$ cat config.mk
export PLATFORM = ihp-sg13g2
export DESIGN_NAME = sobol_uniform_gen
export DESIGN_NICKNAME = d
export VERILOG_FILES = /design/src/rtl/sobol_uniform_gen.sv
export SDC_FILE = /design/constraint.sdc
export NUM_CORES = 2
export LEC_CHECK = 0
export BUFFER_PORTS_ARGS = -buffer_cell sg13g2_buf_2
export CORE_AREA = 24 24 774 627
export CTS_BUF_LIST = sg13g2_buf_16
export CTS_CLUSTER_SIZE = 6
export DETAILED_ROUTE_END_ITERATION = 6
export DIE_AREA = 0 0 798 651
export GPL_ROUTABILITY_DRIVEN = 0
export PLACE_DENSITY_LB_ADDON = 0.2
export SETUP_SLACK_MARGIN = 0.3
export SLEW_MARGIN = 5
export SYNTH_ARGS = -nofsm -noshare
export SYNTH_HDL_FRONTEND = slang
export SYNTH_SLANG_ARGS = --single-unit
$ cat constraint.sdc
create_clock -name clk -period 7.4 [get_ports clk]
set_input_delay 1.48 -clock clk [delete_from_list [all_inputs] [get_ports clk]]
set_output_delay 1.48 -clock clk [all_outputs]
set_load 0.01 [all_outputs]
$ cat src/rtl/sobol_uniform_gen.sv
// Gray-code (Antonov-Saleev) Sobol generator emitting DIMS interleaved uniform samples per point.
// Output is a registered 1-deep valid/ready stage; direction numbers live in a host-loaded RAM.
module sobol_uniform_gen #(
  parameter int WIDTH  = 32,
  parameter int QFRAC  = 21,
  parameter int DIMS   = 4,
  parameter int M_BITS = 32
) (
  input  logic                      clk,
  input  logic                      rst_n,
  input  logic                      dv_we,
  input  logic [$clog2(DIMS)-1:0]   dv_dim,
  input  logic [$clog2(M_BITS)-1:0] dv_bit,
  input  logic [M_BITS-1:0]         dv_data,
  input  logic                      start,
  input  logic [M_BITS-1:0]         n_points,
  output logic                      busy,
  output logic                      done,
  output logic                      valid_out,
  input  logic                      ready_in,
  output logic [WIDTH-1:0]          u_out,
  output logic [$clog2(DIMS)-1:0]   dim_out,
  output logic [M_BITS-1:0]         idx_out
);
  localparam int DW = $clog2(DIMS);
  localparam int CW = $clog2(M_BITS);

  typedef enum logic [1:0] {IDLE, RUN, DRAIN} state_t;

  state_t                       state;
  logic [M_BITS-1:0]            vram [DIMS][M_BITS];
  logic [DIMS-1:0][M_BITS-1:0]  x;
  logic [M_BITS-1:0]            n_lat, idx, idx_m1, xn;
  logic [DW-1:0]                d;
  logic [CW-1:0]                c;
  logic [QFRAC-1:0]             frac;
  logic                         adv, last;

  // Direction RAM has no reset so the host's table survives a reset.
  always_ff @(posedge clk)
    if (rst_n && state == IDLE && dv_we) vram[dv_dim][dv_bit] <= dv_data;

  always_comb begin
    idx_m1 = idx - M_BITS'(1);
    c = '0;
    for (int i = M_BITS-1; i >= 0; i--)
      if (!idx_m1[i]) c = CW'(i);
    xn   = x[d] ^ vram[d][c];
    frac = xn[M_BITS-1 -: QFRAC];
    adv  = !valid_out || ready_in;
    last = (idx == n_lat) && (d == DW'(DIMS-1));
  end

  always_ff @(posedge clk) begin
    if (!rst_n) begin
      state     <= IDLE;
      busy      <= 1'b0;
      done      <= 1'b0;
      valid_out <= 1'b0;
      u_out     <= '0;
      dim_out   <= '0;
      idx_out   <= '0;
      x         <= '0;
      idx       <= '0;
      d         <= '0;
      n_lat     <= '0;
    end else begin
      done <= 1'b0;
      case (state)
        IDLE:
          if (start && n_points != '0) begin
            n_lat <= n_points;
            x     <= '0;
            idx   <= M_BITS'(1);
            d     <= '0;
            busy  <= 1'b1;
            state <= RUN;
          end
        RUN:
          if (adv) begin
            x[d] <= xn;
            // A zero fraction would feed ln(0) downstream; clamp to one LSB.
            u_out     <= (frac == '0) ? WIDTH'(1) : WIDTH'(frac);
            dim_out   <= d;
            idx_out   <= idx;
            valid_out <= 1'b1;
            if (d == DW'(DIMS-1)) begin
              d   <= '0;
              idx <= idx + M_BITS'(1);
            end else begin
              d <= d + DW'(1);
            end
            if (last) state <= DRAIN;
          end
        DRAIN:
          if (valid_out && ready_in) begin
            valid_out <= 1'b0;
            done      <= 1'b1;
            busy      <= 1'b0;
            state     <= IDLE;
          end
        default: state <= IDLE;
      endcase
    end
  end
endmodule

$ cat ihp-sg13g2_excerpts/config.mk
# From ihp-sg13g2/config.mk (excerpt)
# A value set with ?= is a default, which the design's own settings replace.
export DONT_USE_CELLS += \
sg13g2_lgcp_1 \
sg13g2_sighold \
sg13g2_slgcp_1 \
sg13g2_dfrbp_2
export IO_PLACER_V ?= Metal2
export IO_PLACER_H ?= Metal3
export MIN_ROUTING_LAYER    ?= Metal2
export MAX_ROUTING_LAYER    ?= Metal5
$ cat ihp-sg13g2_excerpts/tech.lef
# From ihp-sg13g2/lef/sg13g2_tech.lef (excerpt)
LAYER Metal2
  TYPE ROUTING ;
  DIRECTION VERTICAL ;
  PITCH 0.48 ;
  WIDTH 0.20 ;
END Metal2
LAYER Metal3
  TYPE ROUTING ;
  DIRECTION HORIZONTAL ;
  PITCH 0.42 ;
  WIDTH 0.20 ;
END Metal3
LAYER Metal4
  TYPE ROUTING ;
  DIRECTION VERTICAL ;
  PITCH 0.48 ;
  WIDTH 0.20 ;
END Metal4
LAYER Metal5
  TYPE ROUTING ;
  DIRECTION HORIZONTAL ;
  PITCH 0.42 ;
  WIDTH 0.20 ;
END Metal5
# From ihp-sg13g2/lef/sg13g2_stdcell.lef (excerpt)
SITE CoreSite
  CLASS CORE ;
  SIZE 0.48 BY 3.78 ;
END CoreSite
$ cat ihp-sg13g2_excerpts/setRC.tcl
# From ihp-sg13g2/setRC.tcl (excerpt)
# Resistance in kohm and capacitance in pF, per um of wire. Final timing uses extracted values instead.
set_layer_rc -layer Metal2 -resistance 2.53519E-03 -capacitance 1.69121E-04
set_layer_rc -layer Metal3 -resistance 1.54329E-03 -capacitance 1.82832E-04
set_layer_rc -layer Metal4 -resistance 6.31424E-04 -capacitance 1.66454E-04
set_layer_rc -layer Metal5 -resistance 6.84051E-04 -capacitance 8.57431E-05
set_wire_rc -signal -resistance 2.07259E-03 -capacitance 1.73072E-04
set_wire_rc -clock -resistance 2.48603E-03 -capacitance 1.44812E-04
$ cat ihp-sg13g2_excerpts/cells.lib
/* Parts of the Liberty data used for synthesis and timing (excerpt, values as in the source). It
   holds, for a selection of cell families, the type with the most total area after synthesis. It
   also covers part of the worst setup path after layout. Some of that path's arcs have their delay
   table, with only the index points near the path's slews and loads. Of an arc's conditions, only
   those that set its delay on the path are kept. Further tables are examples, with their first few
   index points only. Other cells, attributes and tables are omitted. */
/* ihp-sg13g2/lib/sg13g2_stdcell_typ_1p20V_25C.lib */
library (sg13g2_stdcell_typ_1p20V_25C) {
  delay_model : table_lookup;
  capacitive_load_unit (1,pf);
  leakage_power_unit : "1pW";
  time_unit : "1ns";
  voltage_unit : "1V";
  nom_temperature : 25;
  nom_voltage : 1.2;
  operating_conditions (sg13g2_stdcell_typ_1p20V_25C) {
    process : 1;
    temperature : 25;
    voltage : 1.2;
  }
  lu_table_template (TIMING_DELAY_7x7ds1) {
    variable_1 : input_net_transition;
    variable_2 : total_output_net_capacitance;
  }
  power_lut_template (passive_POWER_7x1ds1) {
    variable_1 : input_transition_time;
  }
  cell (sg13g2_a22oi_1) {
    area : 10.8486;
    pin (Y) {
      direction : "output";
      function : "!((A1*A2)+(B1*B2))";
      timing () {
        related_pin : "A2";
        timing_sense : negative_unate;
        timing_type : combinational;
        when : "(A1 * B1)";
        cell_rise (TIMING_DELAY_7x7ds1) {
          index_1 ("0.174, 0.3294, 0.6408");
          index_2 ("0.001, 0.0234");
          values ( \
            "0.110246, 0.254308", \
            "0.135567, 0.304329", \
            "0.166234, 0.383976" \
          );
        }
      }
    }
    pin (A1) {
      direction : "input";
      capacitance : 0.00310361;
    }
    pin (A2) {
      direction : "input";
      capacitance : 0.00309569;
    }
    pin (B1) {
      direction : "input";
      capacitance : 0.00303787;
    }
    pin (B2) {
      direction : "input";
      capacitance : 0.00301539;
    }
  }
  cell (sg13g2_buf_1) {
    area : 7.2576;
    cell_leakage_power : 110.317;
    pin (X) {
      direction : "output";
      function : "A";
      timing () {
        related_pin : "A";
        timing_sense : positive_unate;
        timing_type : combinational;
        cell_rise (TIMING_DELAY_7x7ds1) {
          index_1 ("0.174, 0.3294, 0.6408");
          index_2 ("0.039, 0.0648, 0.108");
          values ( \
            "0.214343, 0.286279, 0.406452", \
            "0.246186, 0.317797, 0.437829", \
            "0.292117, 0.363637, 0.483223" \
          );
        }
      }
    }
    pin (A) {
      direction : "input";
      capacitance : 0.00226339;
    }
  }
  cell (sg13g2_dfrbpq_1) {
    area : 48.9888;
    cell_leakage_power : 510.516;
    pin (Q) {
      direction : "output";
      function : "IQ";
    }
    pin (CLK) {
      direction : "input";
      capacitance : 0.00276968;
      internal_power () {
        rise_power (passive_POWER_7x1ds1) {
          index_1 ("0.0186, 0.0966");
          values ( \
            "0.0110468, 0.0106605" \
          );
        }
      }
    }
    pin (D) {
      direction : "input";
      capacitance : 0.00141962;
    }
    pin (RESET_B) {
      direction : "input";
      capacitance : 0.00508666;
    }
    ff (IQ,IQN) {
      clear : "RESET_B'";
      clocked_on : "CLK";
      next_state : "D";
    }
  }
  cell (sg13g2_mux2_1) {
    area : 18.144;
    cell_leakage_power : 246.339;
    pin (X) {
      direction : "output";
      function : "(!S*A0)+(S*A1)";
      timing () {
        related_pin : "S";
        timing_sense : negative_unate;
        timing_type : combinational;
        when : "(A0 * !A1)";
        cell_fall (TIMING_DELAY_7x7ds1) {
          index_1 ("0.174, 0.3294");
          index_2 ("0.001, 0.0234, 0.039, 0.0648, 0.108");
          values ( \
            "0.193266, 0.259153, 0.295551, 0.353757, 0.450214", \
            "0.223782, 0.289763, 0.326061, 0.384371, 0.480781" \
          );
        }
      }
    }
    pin (A0) {
      direction : "input";
      capacitance : 0.00278055;
    }
    pin (A1) {
      direction : "input";
      capacitance : 0.00288461;
    }
    pin (S) {
      direction : "input";
      capacitance : 0.00505031;
    }
  }
  cell (sg13g2_nand2_1) {
    area : 7.2576;
    cell_leakage_power : 81.2456;
    pin (Y) {
      direction : "output";
      function : "!(A*B)";
    }
    pin (A) {
      direction : "input";
      capacitance : 0.00288593;
    }
    pin (B) {
      direction : "input";
      capacitance : 0.00297812;
    }
  }
  cell (sg13g2_nand4_1) {
    area : 10.8864;
    pin (Y) {
      direction : "output";
      function : "!(A*B*C*D)";
      timing () {
        related_pin : "C";
        timing_sense : negative_unate;
        timing_type : combinational;
        cell_fall (TIMING_DELAY_7x7ds1) {
          index_1 ("0.0966, 0.174");
          index_2 ("0.001, 0.0234, 0.039");
          values ( \
            "0.10484, 0.287102, 0.410026", \
            "0.122763, 0.31317, 0.436788" \
          );
        }
      }
    }
    pin (A) {
      direction : "input";
      capacitance : 0.00287103;
    }
    pin (B) {
      direction : "input";
      capacitance : 0.00301034;
    }
    pin (C) {
      direction : "input";
      capacitance : 0.00302907;
    }
    pin (D) {
      direction : "input";
      capacitance : 0.00299934;
    }
  }
  cell (sg13g2_nor4_2) {
    area : 21.7728;
    pin (Y) {
      direction : "output";
      function : "!(A+B+C+D)";
      timing () {
        related_pin : "B";
        timing_sense : negative_unate;
        timing_type : combinational;
        cell_rise (TIMING_DELAY_7x7ds1) {
          index_1 ("0.0966, 0.174");
          index_2 ("0.001, 0.0468");
          values ( \
            "0.131772, 0.407908", \
            "0.148284, 0.429142" \
          );
        }
      }
    }
    pin (A) {
      direction : "input";
      capacitance : 0.00575888;
    }
    pin (B) {
      direction : "input";
      capacitance : 0.00571716;
    }
    pin (C) {
      direction : "input";
      capacitance : 0.00567206;
    }
    pin (D) {
      direction : "input";
      capacitance : 0.00553397;
    }
  }
  cell (sg13g2_o21ai_1) {
    area : 9.072;
    pin (Y) {
      direction : "output";
      function : "!((A1+A2)*B1)";
      timing () {
        related_pin : "A1";
        timing_sense : negative_unate;
        timing_type : combinational;
        cell_rise (TIMING_DELAY_7x7ds1) {
          index_1 ("0.0186, 0.0966, 0.174, 0.3294");
          index_2 ("0.001, 0.0234, 0.039");
          values ( \
            "0.0668415, 0.223627, 0.330984", \
            "0.0953483, 0.256032, 0.363672", \
            "0.113884, 0.283765, 0.391799", \
            "0.14018, 0.334521, 0.447091" \
          );
        }
      }
    }
    pin (A1) {
      direction : "input";
      capacitance : 0.00337155;
    }
    pin (A2) {
      direction : "input";
      capacitance : 0.0033406;
    }
    pin (B1) {
      direction : "input";
      capacitance : 0.00320963;
    }
  }
}
# [Yosys cells after proc, flatten, opt, wreduce, memory -nomap -nowiden]
# Memory sizes are Yosys's and may differ from the RTL's. A register that Yosys moved wholly into a read port is not among the register bits.
# Cells that the tools add are included.
[word_totals] word_cells=127 ramBits=4096 in_bits=76 n_memories=1 regBits=265
[mem_list] memory="vram" words=4 width=1024 rd=1 rd_clocked_by_memory_dff=1 wr=1 line_no="31" rtl="logic [M_BITS-1:0] vram [DIMS][M_BITS];"
[op_classes] muxes=69 n_reduce_logical=23 n_eq_ne=9 bitwise_logic=3 n_lt_le_gt_ge=5 add_sub_neg=3
[ops] operator="1024-bit two-way mux" count=1
[ops] operator="128-bit two-way mux" count=2
[ops] operator="32-bit two-way mux" count=8
[ops] operator="128-bit one-hot mux with 2 select lines" count=1
[ops] operator="32-bit binary-select mux with 5-bit select" count=1
[ops] operator="32-bit demux with 5-bit select" count=1
[ops] operator="5-bit two-way mux" count=32
[ops] operator="128-bit bitwise mux" count=1
[ops] operator="32-bit binary-select mux with 2-bit select" count=1
[ops] operator="32-bit demux with 2-bit select" count=1
[ops] operator="32-bit one-hot mux with 2 select lines" count=1
[ops] operator="32-bit by 1-bit adder with 32-bit output (second input constant)" count=1
[ops] operator="32-bit == test" count=1
[ops] operator="32-bit nonzero test" count=1
[ops] operator="32-bit by 1-bit subtractor with 32-bit output (second input constant)" count=1
[ops] operator="32-bit XOR" count=1
[ops] operator="21-bit logical NOT" count=1
[ops] operator="21-bit two-way mux" count=1
[ops] operator="2-bit two-way mux" count=9
[ops] operator="6-bit greater-or-equal comparator (second input constant)" count=2
[ops] operator="5-bit NOT with 6-bit output" count=2
[ops] operator="3-bit AND reduction" count=3
[ops] operator="2-bit != test (second input constant)" count=4
[ops] operator="4-bit AND reduction" count=2
[ops] operator="other kinds (17)" count=33

# [Logic depth before layout (Yosys ltp)]
[logic_depth] ltp_word=41 ltp_mapped=24 mapped_depth_nobuf=14

# [Worst setup path before layout]
# OpenSTA, ideal clock, no wires.
[synth_path] path_kind="input to register" startpoint="in n_points[24]" endpoint="reg x[118] (netlist bit)" required_time_ps=7278 cell_stages=12 t_arrival_ps=2815 setup_slack_ps=4463 setup_time_ps=122 path_cell_list="nor4_1 > nand4_1 > o21ai_1 > buf_1 > nand2_1 > buf_1 > o21ai_1 > buf_1 > buf_1 > buf_1 > a22oi_1 > nor2_1"
[synth_via] elab_chain_len=4
[synth_lines] element="from (decl)" line_no="16" rtl="input logic [M_BITS-1:0] n_points,"
[synth_lines] element="32-bit nonzero test" line_no="71" rtl="if (start && n_points != '0) begin"
[synth_lines] element="1-bit logical AND" line_no="71"
[synth_lines] element="2-bit by 1-bit != test with 1-bit output (no line)"
[synth_lines] element="3-bit AND reduction (no line)"
[synth_lines] element="to (signal, indexed assignment)" line_no="81" rtl="x[d] <= xn;"
[synth_lines] element="to (decl)" line_no="32" rtl="logic [DIMS-1:0][M_BITS-1:0] x;"
# No other way between the ends.
# A chain may end at the register's enable or synchronous reset.

# [Worst setup path in the final report]
[layout_path] startpoint="reg idx[4]" endpoint="reg u_out[0]"
[layout_via] elab_chain_len=40
[layout_lines] element="from (decl)" line_no="33" rtl="logic [M_BITS-1:0] n_lat, idx, idx_m1, xn;"
[layout_lines] element="from (signal assigned)" line_no="89" rtl="idx <= idx + M_BITS'(1);"
[layout_lines] element="32-bit by 1-bit subtractor with 32-bit output (*)" line_no="44" rtl="idx_m1 = idx - M_BITS'(1);"
[layout_lines] element="5-bit two-way mux (27 in series)" line_no="47" rtl="if (!idx_m1[i]) c = CW'(i);"
[layout_lines] element="5-bit two-way mux (*) (5 in series)" line_no="47"
[layout_lines] element="5-bit NOT with 6-bit output (implied by the code) (*)" line_no="48" rtl="xn = x[d] ^ vram[d][c];"
[layout_lines] element="32-bit binary-select mux with 5-bit select (*)" line_no="48"
[layout_lines] element="32-bit two-way mux (implied by the code) (*) (2 in series)" line_no="48"
[layout_lines] element="32-bit XOR (*)" line_no="48"
[layout_lines] element="21-bit logical NOT" line_no="83" rtl="u_out <= (frac == '0) ? WIDTH'(1) : WIDTH'(frac);"
[layout_lines] element="21-bit two-way mux (*)" line_no="83"
[layout_lines] element="to (signal assigned)" line_no="83"
[layout_lines] element="to (decl)" line_no="21" rtl="output logic [WIDTH-1:0] u_out,"
# Every way passes the cells marked *; elsewhere a longest branch is shown, timed or not. The select of a mux whose other input is x is not followed.

# [Cells and area after synthesis, for the excerpt's cell types]
[synth_cell_usage] cell="dfrbpq_1" count=2900 total_area_um2=142067.5
[synth_cell_usage] cell="mux2_1" count=3005 total_area_um2=54522.7
[synth_cell_usage] cell="buf_1" count=1002 total_area_um2=7272.1
[synth_cell_usage] cell="nand2_1" count=266 total_area_um2=1930.5
[synth_cell_usage] cell="a22oi_1" count=174 total_area_um2=1887.7
[synth_cell_usage] cell="nand4_1" count=40 total_area_um2=435.5
[synth_cell_usage] cell="o21ai_1" count=43 total_area_um2=390.1
[synth_cell_usage] cell="nor4_2" count=8 total_area_um2=174.2
[synth_cell_usage] cell="types not in the excerpt (31)" count=1633 total_area_um2=37585.3
[synth_cell_usage] cell="total" count=9071 total_area_um2=246265.6

# [Cell delays on the worst setup path of the routed design]
# Extracted parasitics: loads include the wires, and delays are computed at the effective capacitance, not at the whole load.
[layout_launch] path_kind="register to register" launch_clock_arrival_ns=0.4898
[layout_arcs] cell="dfrbpq_1" arc="CLK to Q" edges="rise to fall" wire_delay_in_ns=0.0000 input_slew_ns=0.0210 fanout=8 load_cap_pF=0.0373 arc_delay_ns=0.2404 t_out_ns=0.7302
[layout_arcs] cell="nor4_1" arc="A to Y" edges="fall to rise" wire_delay_in_ns=0.0009 input_slew_ns=0.1195 fanout=8 load_cap_pF=0.0385 arc_delay_ns=0.5916 t_out_ns=1.3227
[layout_arcs] cell="and4_1" arc="C to X" edges="rise to rise" wire_delay_in_ns=0.0012 input_slew_ns=0.6756 fanout=7 load_cap_pF=0.0380 arc_delay_ns=0.4115 t_out_ns=1.7353
[layout_arcs] cell="mux2_1" arc="S to X" edges="rise to fall" wire_delay_in_ns=0.0001 input_slew_ns=0.1761 fanout=1 load_cap_pF=0.0036 arc_delay_ns=0.2012 t_out_ns=1.9367
[layout_arcs] cell="o21ai_1" arc="A1 to Y" edges="fall to rise" wire_delay_in_ns=0.0000 input_slew_ns=0.0372 fanout=4 load_cap_pF=0.0264 arc_delay_ns=0.2519 t_out_ns=2.1886
[layout_arcs] cell="nand3_1" arc="B to Y" edges="rise to fall" wire_delay_in_ns=0.0008 input_slew_ns=0.2846 fanout=4 load_cap_pF=0.0174 arc_delay_ns=0.2443 t_out_ns=2.4337
[layout_arcs] cell="o21ai_1" arc="A2 to Y" edges="fall to rise" wire_delay_in_ns=0.0002 input_slew_ns=0.1933 fanout=6 load_cap_pF=0.2111 arc_delay_ns=1.5701 t_out_ns=4.0040
[layout_arcs] cell="buf_8" arc="A to X" edges="rise to rise" wire_delay_in_ns=0.0120 input_slew_ns=2.0525 fanout=7 load_cap_pF=0.0718 arc_delay_ns=0.3720 t_out_ns=4.3879
[layout_arcs] cell="buf_2" arc="A to X" edges="rise to rise" wire_delay_in_ns=0.0006 input_slew_ns=0.1033 fanout=8 load_cap_pF=0.1004 arc_delay_ns=0.2369 t_out_ns=4.6254
[layout_arcs] cell="buf_1" arc="A to X" edges="rise to rise" wire_delay_in_ns=0.0088 input_slew_ns=0.2108 fanout=6 load_cap_pF=0.0623 arc_delay_ns=0.2855 t_out_ns=4.9197
[layout_arcs] cell="mux2_1" arc="S to X" edges="rise to fall" wire_delay_in_ns=0.0025 input_slew_ns=0.2580 fanout=1 load_cap_pF=0.0625 arc_delay_ns=0.3623 t_out_ns=5.2845
[layout_arcs] cell="a22oi_1" arc="A2 to Y" edges="fall to rise" wire_delay_in_ns=0.0058 input_slew_ns=0.2043 fanout=1 load_cap_pF=0.0225 arc_delay_ns=0.2578 t_out_ns=5.5481
[layout_arcs] cell="nand4_1" arc="A to Y" edges="rise to fall" wire_delay_in_ns=0.0007 input_slew_ns=0.2221 fanout=1 load_cap_pF=0.0375 arc_delay_ns=0.4343 t_out_ns=5.9831
[layout_arcs] cell="mux2_1" arc="A0 to X" edges="fall to fall" wire_delay_in_ns=0.0017 input_slew_ns=0.4424 fanout=1 load_cap_pF=0.0337 arc_delay_ns=0.3184 t_out_ns=6.3032
[layout_arcs] cell="xor2_1" arc="A to X" edges="fall to fall" wire_delay_in_ns=0.0017 input_slew_ns=0.1277 fanout=2 load_cap_pF=0.0180 arc_delay_ns=0.1723 t_out_ns=6.4772
[layout_arcs] cell="nor4_2" arc="B to Y" edges="fall to rise" wire_delay_in_ns=0.0003 input_slew_ns=0.1308 fanout=1 load_cap_pF=0.0057 arc_delay_ns=0.1678 t_out_ns=6.6453
[layout_arcs] cell="nand4_1" arc="C to Y" edges="rise to fall" wire_delay_in_ns=0.0001 input_slew_ns=0.1394 fanout=1 load_cap_pF=0.0176 arc_delay_ns=0.2528 t_out_ns=6.8981
[layout_arcs] cell="o21ai_1" arc="A1 to Y" edges="fall to rise" wire_delay_in_ns=0.0005 input_slew_ns=0.2354 fanout=1 load_cap_pF=0.0037 arc_delay_ns=0.1458 t_out_ns=7.0444
[layout_capture] t_arrival_ns=7.0445 required_time_ns=7.7565 setup_slack_ns=0.7120

==> metrics.csv <==
stage,metric,value,unit
clock_network,clk_latency,490,ps
setup_path,r2r_end,u_out[0],
min_path,hp-class,reg -> reg,
placed_design,dp_slack,819,ps
logic_synthesis,ys_ff_latch,2900,
layout,area_delta_synth_final,20.5,%
route,metal3_length,259000,µm
timing,timing.hold.ws,295,ps
die,die_h,651,µm
clock_network,clockBufferDepth,4,
route,wl_per_cell,42.1,µm
clock_network,clock-root-buffer,buf_16,
global_routing,grt_use_total,13.0,%
outcome,failed_checks,fanout limit,
setup_path,crit_path_end_kind,flop,
placed_design,place_inst,12157,
setup_path,rr_worst_depth,17,
route,vias_per_cell,6.34,
die,rows,158,
setup_path,path_depth,17,
timing,fin_ws,712,ps
global_routing,grt_pass1_wl,771000,µm
route,drt_iter0_drc,4476,
logic_synthesis,synth.distinct_cells,39,
setup_path,crit_start,idx[4],
layout,design_area,297000,µm²
outcome,status,finished with violations,
pwr,ir_drop,5290,µV
clock_network,clkSinkCount,2900,
setup_path,critPathTopFamily,compound AO/OA/AOI/OAI gates,
route,antenna_left,0,
global_routing,grt_max_degree,17,
logic_synthesis,synthCells,9071,
clock_network,clk_pin_slew_worst_paths,20,ps
layout,drive_above_1_share,6.48,%
timing,drv_fanout,9,
die,start_util,55.0,%
setup_path,critPathRequiredTime,7760,ps
placed_design,dp_hpwl,410000,µm
die,die_w,798,µm
timing,max_freq,0.150,GHz
setup_path,cp_num_buf_inv,3,
logic_synthesis,avgSynthCellArea,27.1,µm²
timing,report.final.hold_viol_count,0,
timing,tns,0,ps
clock_network,post-cts-setup-buffers,0,
setup_path,crit_slowest_cell,o21ai_1,
logic_synthesis,ys.flop_type,dfrbpq_1,
logic_synthesis,ys_warn_count,1,
setup_path,critPathCapture,u_out[0],
global_routing,gr-total-overflow,0,
die,core,448000,µm²
route,drcViolationCount,0,
timing,skew,18.5,ps
setup_path,rr_startpoint,idx[4],
setup_path,cp.arrival,7040,ps
logic_synthesis,synth_seq_area_share,57.7,%
clock_network,cts_buffers,621,
pwr,powerDensity,146,nW/µm²
die,num_io_pins,145,
layout,nNetsFinal,12856,
route,route.metal4.wl,15300,µm
clock_network,tritoncts,done,
logic_synthesis,synth_top_area_share,57.7,%
pwr,power.leakage,11700,nW
timing,slew_headroom,18.1,%
layout,fin_cells,12813,
route,vias,81294,
route,routed_wl,540000,µm
route,metal2Wirelength,264000,µm
logic_synthesis,synth_most_common_cell,mux2_1,
clock_network,holdBufCountCts,0,
global_routing,antenna_found_initial,11,
setup_path,crit_type,reg -> reg,
clock_network,htree_num_levels,7,
setup_path,path_cells,nor4_1 > and4_1 > mux2_1 > o21ai_1 > nand3_1 > o21ai_1 > buf_8 > buf_2 > buf_1 > mux2_1 > a22oi_1 > nand4_1 > mux2_1 > xor2_1 > nor4_2 > nand4_1 > o21ai_1,
timing,finalSetupViolations,0,
logic_synthesis,synth_top_cells_by_count,"mux2_1 (3005), dfrbpq_1 (2900), buf_1 (1002)",
timing,min_period_over_period,90.4,%
route,drtPass1Iterations,5,
die,n_tap_cell,0,
timing,rsz0062_at_grt,false,
timing,maxSlewViolCount,0,
min_path,hold_start,idx_out[2],
global_routing,first_global_vias,88664,
setup_path,cp_max_fo,8,
timing,period_needed,6690,ps
setup_path,slowest_delay,1570,ps
placed_design,numPortBuffers,122,
setup_path,start_kind,flop,
logic_synthesis,syn_area,246000,µm²
logic_synthesis,synth_area_leaders,"dfrbpq_1 (58%), mux2_1 (22%), mux4_1 (11%)",
logic_synthesis,synth_area_leader_cell,dfrbpq_1,
die,die_area,519000,µm²
placed_design,placed_cell_area,267000,µm²
flow_run,drv_cap,0,
clock_network,ctsResizeCount,0,
setup_path,r2r_setup_slack,710,ps
timing,tightestPinTransition,2050,ps
-- final cells by class --
cell class,instances,area (µm²)
inverter,17,94.3
sequential,2900,142000
fill,18708,151000
tie,2911,21100
multi-input combinational,4996,94000
timing repair buffer,1333,10000
clock buffer,649,29400
clock inverter,1,10.9
antenna,6,32.7
-- routing by layer --
metal   part of all wire, %  up-vias  GRT usage [%]
Metal5                 0.23        -         0.0631
Metal4                  2.8       66          0.580
Metal3                   48     1482           22.9
Metal2                   49    39058           28.8
Metal1                    -    40688              -
-- cell families (layout without fill, tap and decap cells) --
| kind of cell | count (synthesis) | count (layout) | synth area share, % |
|---|---|---|---|
| buffers and inverters | 1173 | 2000 | 4.12 |
| XOR/XNOR | 70 | 70 | 0.413 |
| AO/OA/AOI/OAI | 367 | 367 | 1.55 |
| multiplexers | 3732 | 3732 | 33.4 |
| AND/OR/NAND/NOR | 827 | 827 | 2.84 |
| flip-flops | 2900 | 2900 | 57.7 |
| other | 2 | 2917 | 0.00589 |
-- stage by stage --
| stage | utilization (%) | total power (W) |
|---|---|---|
| floorplan | - | 0.0247 |
| CTS | 66.3 | 0.0433 |
| global placement | 59.7 | 0.0252 |
| global route | 66.3 | 0.0442 |
| detailed placement | 59.7 | 0.0253 |
| finish | 66.3 | 0.0434 |
-- state kept, by name (all words and copies together) (netlist names), 2 cells and up, named ones only --
signal and flops:
vram 2688, x 84, idx 32, idx_out 32, n_lat 32, u_out 21, d 2, dim_out 2
state 2
-- cells in the final DEF, fill, tap and decap left out, types with 5 or more instances in the layout --
| cell type | instances |
|---|---|
| or4_1 | 7 |
| o21ai_1 | 43 |
| nand2b_1 | 15 |
| nor2b_1 | 25 |
| a21oi_1 | 116 |
| nand4_1 | 40 |
| nand3b_1 | 5 |
| tiehi | 2900 |
| nor4_2 | 8 |
| nand3_1 | 28 |
| nor4_1 | 21 |
| and4_1 | 9 |
| xor2_1 | 23 |
| and3_1 | 12 |
| antennanp | 6 |
| nor2_1 | 249 |
| buf_1 | 1172 |
| nand2_1 | 266 |
| or2_1 | 12 |
| xnor2_1 | 47 |
| dfrbpq_1 | 2900 |
| and2_1 | 74 |
| a21o_1 | 7 |
| tielo | 11 |
| buf_16 | 649 |
| buf_2 | 153 |
| a221oi_1 | 26 |
| mux2_1 | 3005 |
| inv_1 | 16 |
| a22oi_1 | 174 |
| or3_1 | 5 |
| mux4_1 | 727 |
| nor3_1 | 42 |
-- worst register-to-register path, delay by kind of cell, from the launching register on --
kind	cells	stage delay [ps]
AND/OR/NAND/NOR	6	2100
multiplexers	3	880
flip-flops	1	240
XOR/XNOR	1	170
buffers and inverters	3	910
AO/OA/AOI/OAI	4	2230
-- power breakdown --
part | total, W | switching, W | internal (W)
sequential | 0.0223 | 0.000214 | 0.0221
combinational | 0.00293 | 0.00139 | 0.00153
clock | 0.0182 | 0.00552 | 0.0127
total | 0.0434 | 0.00712 | 0.0363
-- worst min-delay path by stage --
stage / end / slack (ps) / cells after the start
2_1_floorplan: x[21] / 270 / 2
3_5_place_dp: x[20] / 290 / 2
6_report: idx_out[2] / 300 / 2
3_3_place_gp: x[52] / 290 / 2
4_1_cts: x[20] / 300 / 2
5_1_grt: x[26] / 310 / 2
(Power assumes the default switching activity.)
